===== src/rtl/corefifo_pkg.sv =====
// Shared CoreFIFO helpers: pointer width, Gray/binary conversion and synchronizer depth limits.
package corefifo_pkg;

  localparam int unsigned SyncStagesMin = 2;
  localparam int unsigned SyncStagesMax = 4;

  // Conversion helpers operate on a wide container; callers zero-extend and truncate.
  localparam int unsigned MaxPtrW = 32;
  typedef logic [MaxPtrW-1:0] ptr_max_t;

  function automatic int unsigned ptr_width(input int unsigned addrwidth);
    return addrwidth + 1;
  endfunction

  function automatic ptr_max_t bin_to_gray(input ptr_max_t bin);
    return bin ^ (bin >> 1);
  endfunction

  function automatic ptr_max_t gray_to_bin(input ptr_max_t gray);
    ptr_max_t bin;
    bin[MaxPtrW-1] = gray[MaxPtrW-1];
    for (int i = MaxPtrW - 2; i >= 0; i--) begin
      bin[i] = bin[i+1] ^ gray[i];
    end
    return bin;
  endfunction

endpackage


===== src/rtl/corefifo_bin_to_gray_wptr_if.sv =====
// Write-port bundle of the CoreFIFO write pointer block; slave is the pointer block itself.
interface corefifo_bin_to_gray_wptr_if #(
  parameter int unsigned ADDRWIDTH = 3
);
  logic                 we;
  logic [ADDRWIDTH:0]   rd_gray;
  logic [ADDRWIDTH-1:0] waddr;
  logic [ADDRWIDTH:0]   wr_gray;
  logic                 wr_en_ram;
  logic                 full;
  logic                 afull;
  logic [ADDRWIDTH:0]   wcount;
  logic                 wr_ack;
  logic                 overflow;

  modport master (
    output we, rd_gray,
    input  waddr, wr_gray, wr_en_ram, full, afull, wcount, wr_ack, overflow
  );

  modport slave (
    input  we, rd_gray,
    output waddr, wr_gray, wr_en_ram, full, afull, wcount, wr_ack, overflow
  );
endinterface


===== src/rtl/corefifo_ptr_sync.sv =====
// N-stage multi-bit flop synchronizer with synchronous active-low reset (Gray-coded inputs only).
module corefifo_ptr_sync
  import corefifo_pkg::*;
#(
  parameter int unsigned Width  = 4,
  parameter int unsigned Stages = 2
) (
  input  logic             clk,
  input  logic             reset_n,
  input  logic [Width-1:0] d_i,
  output logic [Width-1:0] q_o
);

  if (Stages < SyncStagesMin || Stages > SyncStagesMax) begin : g_bad_stages
    $error("corefifo_ptr_sync: Stages out of legal range");
  end

  logic [Stages-1:0][Width-1:0] sync_q;

  always_ff @(posedge clk) begin
    if (!reset_n) begin
      sync_q <= '0;
    end else begin
      sync_q <= {sync_q[Stages-2:0], d_i};
    end
  end

  assign q_o = sync_q[Stages-1];

endmodule


===== src/rtl/corefifo_bin_to_gray_wptr.sv =====
// CoreFIFO write pointer: binary/Gray write pointer, synchronized read pointer, full/count flags.
// Define COREFIFO_AFULL_EN to build the almost-full comparator; otherwise afull is tied low.
module corefifo_bin_to_gray_wptr
  import corefifo_pkg::*;
#(
  parameter int unsigned ADDRWIDTH    = 3,
  parameter int unsigned SYNC_STAGES  = 2,
  parameter int unsigned AFULL_THRESH = 6
) (
  input logic                          clk,
  input logic                          reset_n,
  corefifo_bin_to_gray_wptr_if.slave   bus
);

  localparam int unsigned PtrW = ptr_width(ADDRWIDTH);
  // Full when the write Gray pointer equals the read Gray pointer with its top two bits inverted.
  localparam logic [PtrW-1:0] FullMask = PtrW'(2'b11) << (PtrW - 2);

  if (AFULL_THRESH < 1 || AFULL_THRESH > (1 << ADDRWIDTH)) begin : g_bad_thresh
    $error("corefifo_bin_to_gray_wptr: AFULL_THRESH out of range");
  end

  logic [PtrW-1:0] wbin_q, wbin_d;
  logic [PtrW-1:0] wgray_q, wgray_d;
  logic [PtrW-1:0] wcount_q, wcount_d;
  logic            full_q, full_d;
  logic            afull_q, afull_d;
  logic            ack_q, ovf_q;
  logic            push;
  logic [PtrW-1:0] rgray_s, rbin_s;

  corefifo_ptr_sync #(
    .Width  (PtrW),
    .Stages (SYNC_STAGES)
  ) u_rptr_sync (
    .clk     (clk),
    .reset_n (reset_n),
    .d_i     (bus.rd_gray),
    .q_o     (rgray_s)
  );

  always_comb begin
    push     = bus.we & ~full_q;
    wbin_d   = wbin_q + PtrW'(push);
    wgray_d  = PtrW'(bin_to_gray(ptr_max_t'(wbin_d)));
    rbin_s   = PtrW'(gray_to_bin(ptr_max_t'(rgray_s)));
    wcount_d = wbin_d - rbin_s;
    full_d   = (wgray_d == (rgray_s ^ FullMask));
`ifdef COREFIFO_AFULL_EN
    afull_d  = (int unsigned'(wcount_d) >= AFULL_THRESH);
`else
    afull_d  = 1'b0;
`endif
  end

  always_ff @(posedge clk) begin
    if (!reset_n) begin
      wbin_q   <= '0;
      wgray_q  <= '0;
      wcount_q <= '0;
      full_q   <= 1'b0;
      afull_q  <= 1'b0;
      ack_q    <= 1'b0;
      ovf_q    <= 1'b0;
    end else begin
      wbin_q   <= wbin_d;
      wgray_q  <= wgray_d;
      wcount_q <= wcount_d;
      full_q   <= full_d;
      afull_q  <= afull_d;
      ack_q    <= push;
      ovf_q    <= bus.we & full_q;
    end
  end

  assign bus.waddr     = wbin_q[ADDRWIDTH-1:0];
  assign bus.wr_gray   = wgray_q;
  assign bus.wr_en_ram = bus.we & ~full_q;
  assign bus.full      = full_q;
  assign bus.afull     = afull_q;
  assign bus.wcount    = wcount_q;
  assign bus.wr_ack    = ack_q;
  assign bus.overflow  = ovf_q;

endmodule

===== src/flat_wrapper.sv =====
// flat-port wrapper written by rule: the top's interface ports become plain ports
module corefifo_bin_to_gray_wptr_flat import corefifo_pkg::*;
#(
  parameter int unsigned ADDRWIDTH    = 3,
  parameter int unsigned SYNC_STAGES  = 2,
  parameter int unsigned AFULL_THRESH = 6
)
  (clk, reset_n, bus_we, bus_rd_gray, bus_waddr, bus_wr_gray, bus_wr_en_ram, bus_full, bus_afull, bus_wcount, bus_wr_ack, bus_overflow);
  corefifo_bin_to_gray_wptr_if #(.ADDRWIDTH(ADDRWIDTH)) bus_i ();
  input logic clk;
  input logic reset_n;
  input wire logic [$bits(bus_i.we)-1:0] bus_we;
  input wire logic [$bits(bus_i.rd_gray)-1:0] bus_rd_gray;
  output wire logic [$bits(bus_i.waddr)-1:0] bus_waddr;
  output wire logic [$bits(bus_i.wr_gray)-1:0] bus_wr_gray;
  output wire logic [$bits(bus_i.wr_en_ram)-1:0] bus_wr_en_ram;
  output wire logic [$bits(bus_i.full)-1:0] bus_full;
  output wire logic [$bits(bus_i.afull)-1:0] bus_afull;
  output wire logic [$bits(bus_i.wcount)-1:0] bus_wcount;
  output wire logic [$bits(bus_i.wr_ack)-1:0] bus_wr_ack;
  output wire logic [$bits(bus_i.overflow)-1:0] bus_overflow;
  assign bus_i.we = bus_we;
  assign bus_i.rd_gray = bus_rd_gray;
  assign bus_waddr = bus_i.waddr;
  assign bus_wr_gray = bus_i.wr_gray;
  assign bus_wr_en_ram = bus_i.wr_en_ram;
  assign bus_full = bus_i.full;
  assign bus_afull = bus_i.afull;
  assign bus_wcount = bus_i.wcount;
  assign bus_wr_ack = bus_i.wr_ack;
  assign bus_overflow = bus_i.overflow;
  corefifo_bin_to_gray_wptr #(.ADDRWIDTH(ADDRWIDTH), .SYNC_STAGES(SYNC_STAGES), .AFULL_THRESH(AFULL_THRESH)) u_core (.clk(clk), .reset_n(reset_n), .bus(bus_i));
endmodule

===== config.mk =====
export PLATFORM = ihp-sg13g2
export DESIGN_NAME = corefifo_bin_to_gray_wptr_flat
export DESIGN_NICKNAME = d
export VERILOG_FILES = /design/src/rtl/corefifo_pkg.sv /design/src/rtl/corefifo_bin_to_gray_wptr_if.sv /design/src/rtl/corefifo_ptr_sync.sv /design/src/rtl/corefifo_bin_to_gray_wptr.sv /design/src/flat_wrapper.sv
export SDC_FILE = /design/constraint.sdc
export NUM_CORES = 1
export LEC_CHECK = 0
export BUFFER_PORTS_ARGS = -buffer_cell sg13g2_buf_2
export CAP_MARGIN = 0
export CORE_MARGIN = 25
export CORE_UTILIZATION = 40
export DETAILED_ROUTE_END_ITERATION = 8
export PLACE_DENSITY = 0.75
export SKIP_CTS_REPAIR_TIMING = 1
export SLEW_MARGIN = 40
export SYNTH_ARGS = -nofsm -noshare
export SYNTH_HDL_FRONTEND = slang
export SYNTH_SLANG_ARGS = --single-unit
export TNS_END_PERCENT = 20

===== constraint.sdc =====
create_clock -name clk -period 1.4 [get_ports clk]
set_clock_uncertainty 0.15 [all_clocks]
set_input_delay 0.21 -clock clk [delete_from_list [all_inputs] [get_ports clk]]
set_output_delay 0.21 -clock clk [all_outputs]
set_load 0.1 [all_outputs]

==> impl_metrics.env <==
export IMPL_drc=0
export IMPL_port_buffers=21
export IMPL_dp_cells=164
export IMPL_hpwlAfterDp_mm=2.45
export IMPL_stdcell_count=175
export IMPL_cellLeakagePower_nw=150
export IMPL_synth_top_area_share_pct=53.2
export IMPL_worstSetupStartpointType="flop"
export IMPL_yosys_register_bits=22
export IMPL_drv_fanout=0
export IMPL_syn_avg_cell_area_sq_um=18.7
export IMPL_critical_path_arrival_ps=1410
export IMPL_worst_slack_ps=-84.7
export IMPL_violations="negative setup slack"
export IMPL_worst_slew_pin_slew_ps=216
export IMPL_htree_levels=2
export IMPL_viasPerCell=4.49
export IMPL_grt_pass1_wl_mm=4.74
export IMPL_synth_top_area_cell="dfrbpq_1"
export IMPL_hold_path_endpoint="u_core.u_rptr_sync.sync_q[0]"
export IMPL_run_status="finished with violations"
export IMPL_finalMaxSlewViolations=0
export IMPL_hold_class="primary input to flop"
export IMPL_hold_depth=2
export IMPL_grt_overflow=0
export IMPL_r2r_start="u_core.u_rptr_sync.q_o[3]"
export IMPL_cts_sinks=22
export IMPL_core_area_sq_um=4800
export IMPL_dr_first_iter_drc_count=51
export IMPL_relSlewSlack_pct=91.4
export IMPL_max_freq_ghz=0.674
export IMPL_grt_max_degree=9
export IMPL_worstReg2RegEnd="u_core.bus.wcount[3]"
export IMPL_drive_gt1_share_pct=21.1
export IMPL_die_area_sq_um=14700
export IMPL_diodes=0
export IMPL_final_cell_mix="buf_2 (23), buf_1 (22), tiehi (22), and2_1 (21), dfrbpq_1 (19)"
export IMPL_fin_nets=181
export IMPL_ys_warn_count=1
export IMPL_tapCellCount=0
export IMPL_initial_core_util_pct=42.2
export IMPL_routed_wl_mm=3.07
export IMPL_synth_cell_types=28
export IMPL_rows=18
export IMPL_ys_top_cells_by_area="dfrbpq_1 (53%), and2_1 (9.4%), xnor2_1 (9.3%), xor2_1 (3.6%), nor2_1 (2.5%)"
export IMPL_die_width_um=121
export IMPL_syn_inst=108
export IMPL_regToRegSetupSlack_ps=-80
export IMPL_max_vdd_ir_drop_mv=3.11
export IMPL_min_period_ps=1480
export IMPL_synth_area_sq_um=2020
export IMPL_gp_congestion=0.513
export IMPL_root_buffer="buf_4"
export IMPL_first_pass_iters=3
export IMPL_clkTransAtPathRegs_ps=40
export IMPL_fillers=277
export IMPL_critPathMaxFanout=4
export IMPL_clockBufferDepth=2
export IMPL_dpl_cell_area_sq_um=2470
export IMPL_worstPathRequired_ps=1320
export IMPL_rsz0062_at_grt="yes"
export IMPL_area_growth_pct=28.3
export IMPL_num_vias=785
export IMPL_hold_viol=0
export IMPL_reg2regPathDepth=8
export IMPL_cts_buffers_inserted=5
export IMPL_ioPinCount=23
export IMPL_fin_crit_sh_pct=106
export IMPL_die_y_um=121
export IMPL_p_per_area_nw_per_um2=567
export IMPL_maxCapViolCount=0
export IMPL_grt_pass1_vias=769
export IMPL_drt_wirelength_per_cell_um=17.6
export IMPL_antenna_left=0
export IMPL_synth_yosys_seq_area_share_pct=53.2
export IMPL_clkLatencyLatePin_ps=190
export IMPL_antenna_found_initial=0
export IMPL_endpoint_kind="flop"
export IMPL_cts_tree="done"
export IMPL_final_common_cell="buf_2"
export IMPL_gr_usage_all_layers_pct=3.07
export IMPL_fin_area_sq_um=2600
export IMPL_setup_viol=2
export IMPL_min_from="bus_rd_gray[0]"
export IMPL_critPathKind="flop to flop"
synthesized netlist by cell type (all sizes together):
master  number
a21oi        3
and2        21
and3         2
and4         1
buf          7
dfrbpq      22
inv          1
mux2         3
mux4         1
nand2        4
nand3        2
nand3b       1
nand4        1
nor2         7
nor2b        6
nor3         2
o21ai        2
or3          1
or4          1
tiehi        1
tielo        1
xnor2       13
xor2         5
state kept, by name (all words and copies together) (netlist names):
register,flops
u_core.bus.full,1
u_core.bus.overflow,1
u_core.bus.wcount,4
u_core.bus.wr_ack,1
u_core.bus.wr_gray,4
u_core.u_rptr_sync.q_o,4
u_core.u_rptr_sync.sync_q,4
u_core.wbin_q,3
layout make-up:
class                           count  area, sq um  area share (%)
Timing Repair Buffer               45          385            14.8
Inverter                            1         7.26           0.279
Sequential cell                    22         1080            41.7
Clock buffer                        6         79.8            3.07
Clock inverter                      2         10.9           0.419
Multi-Input combinational cell     76          865            33.3
Tie cell                           23          167            6.42
cell families after synthesis:
group	Yosys count	share of synthesized area [%]
simple gates	49	22.9
flops	22	53.2
xor+xnor	18	12.9
buf+inv	8	3.32
compound gates	5	2.24
mux	4	4.66
other cells	2	0.717
how the worst max path moves through the flow:
stage                              startpoint                   end  slack (ps)  cells after the start
floorplan                    u_core.wbin_q[0]  u_core.bus.wcount[3]        -190                      8
global placement                       bus_we       u_core.bus.full         -50                      8
detailed placement                     bus_we       u_core.bus.full         -80                      8
CTS                 u_core.u_rptr_sync.q_o[2]  u_core.bus.wcount[3]         -80                      7
global route        u_core.u_rptr_sync.q_o[3]  u_core.bus.wcount[3]        -210                      8
finish              u_core.u_rptr_sync.q_o[3]  u_core.bus.wcount[3]         -80                      8
layer usage:
layer / vias to the layer above / GRT usage (%) / routed length, um
Metal2: 310 / 8.92 / 1930
Metal4: 0 / 0 / 10
Metal3: 2 / 3.97 / 1140
Metal1: 473 / - / -
Metal5: - / 0 / 0
per-stage QoR:
stage	total power (W)	setup WS, ps	TNS [ps]	utilization [%]	hold slack (ps)
finish	0.00147	-84.7	-87.0	54.1	19.0
CTS	0.00147	-75.9	-134	53.3	10.9
floorplan	0.00115	-190	-287	-	99.0
detailed placement	0.00120	-83.9	-254	51.4	102
global route	0.00152	-211	-410	54.1	7.28
global placement	0.00119	-54.7	-94.9	51.4	99.9
power by group:
group | switching (W) | total (W) | internal (W)
clock network | 0.000132 | 0.000276 | 0.000144
logic | 0.000189 | 0.000286 | 0.0000971
registers | 0.0000124 | 0.000911 | 0.000898
total | 0.000333 | 0.00147 | 0.00114
worst max-delay path: stages, from the launching register on:
cell and delay [ps]:
dfrbpq_1 190, xor2_1 190, xor2_1 170, a21oi_1 60, or3_1 210, buf_1 100, nor3_1 110, nor3_2 70
mux2_1 130
Power figures use the tool's default switching activity.
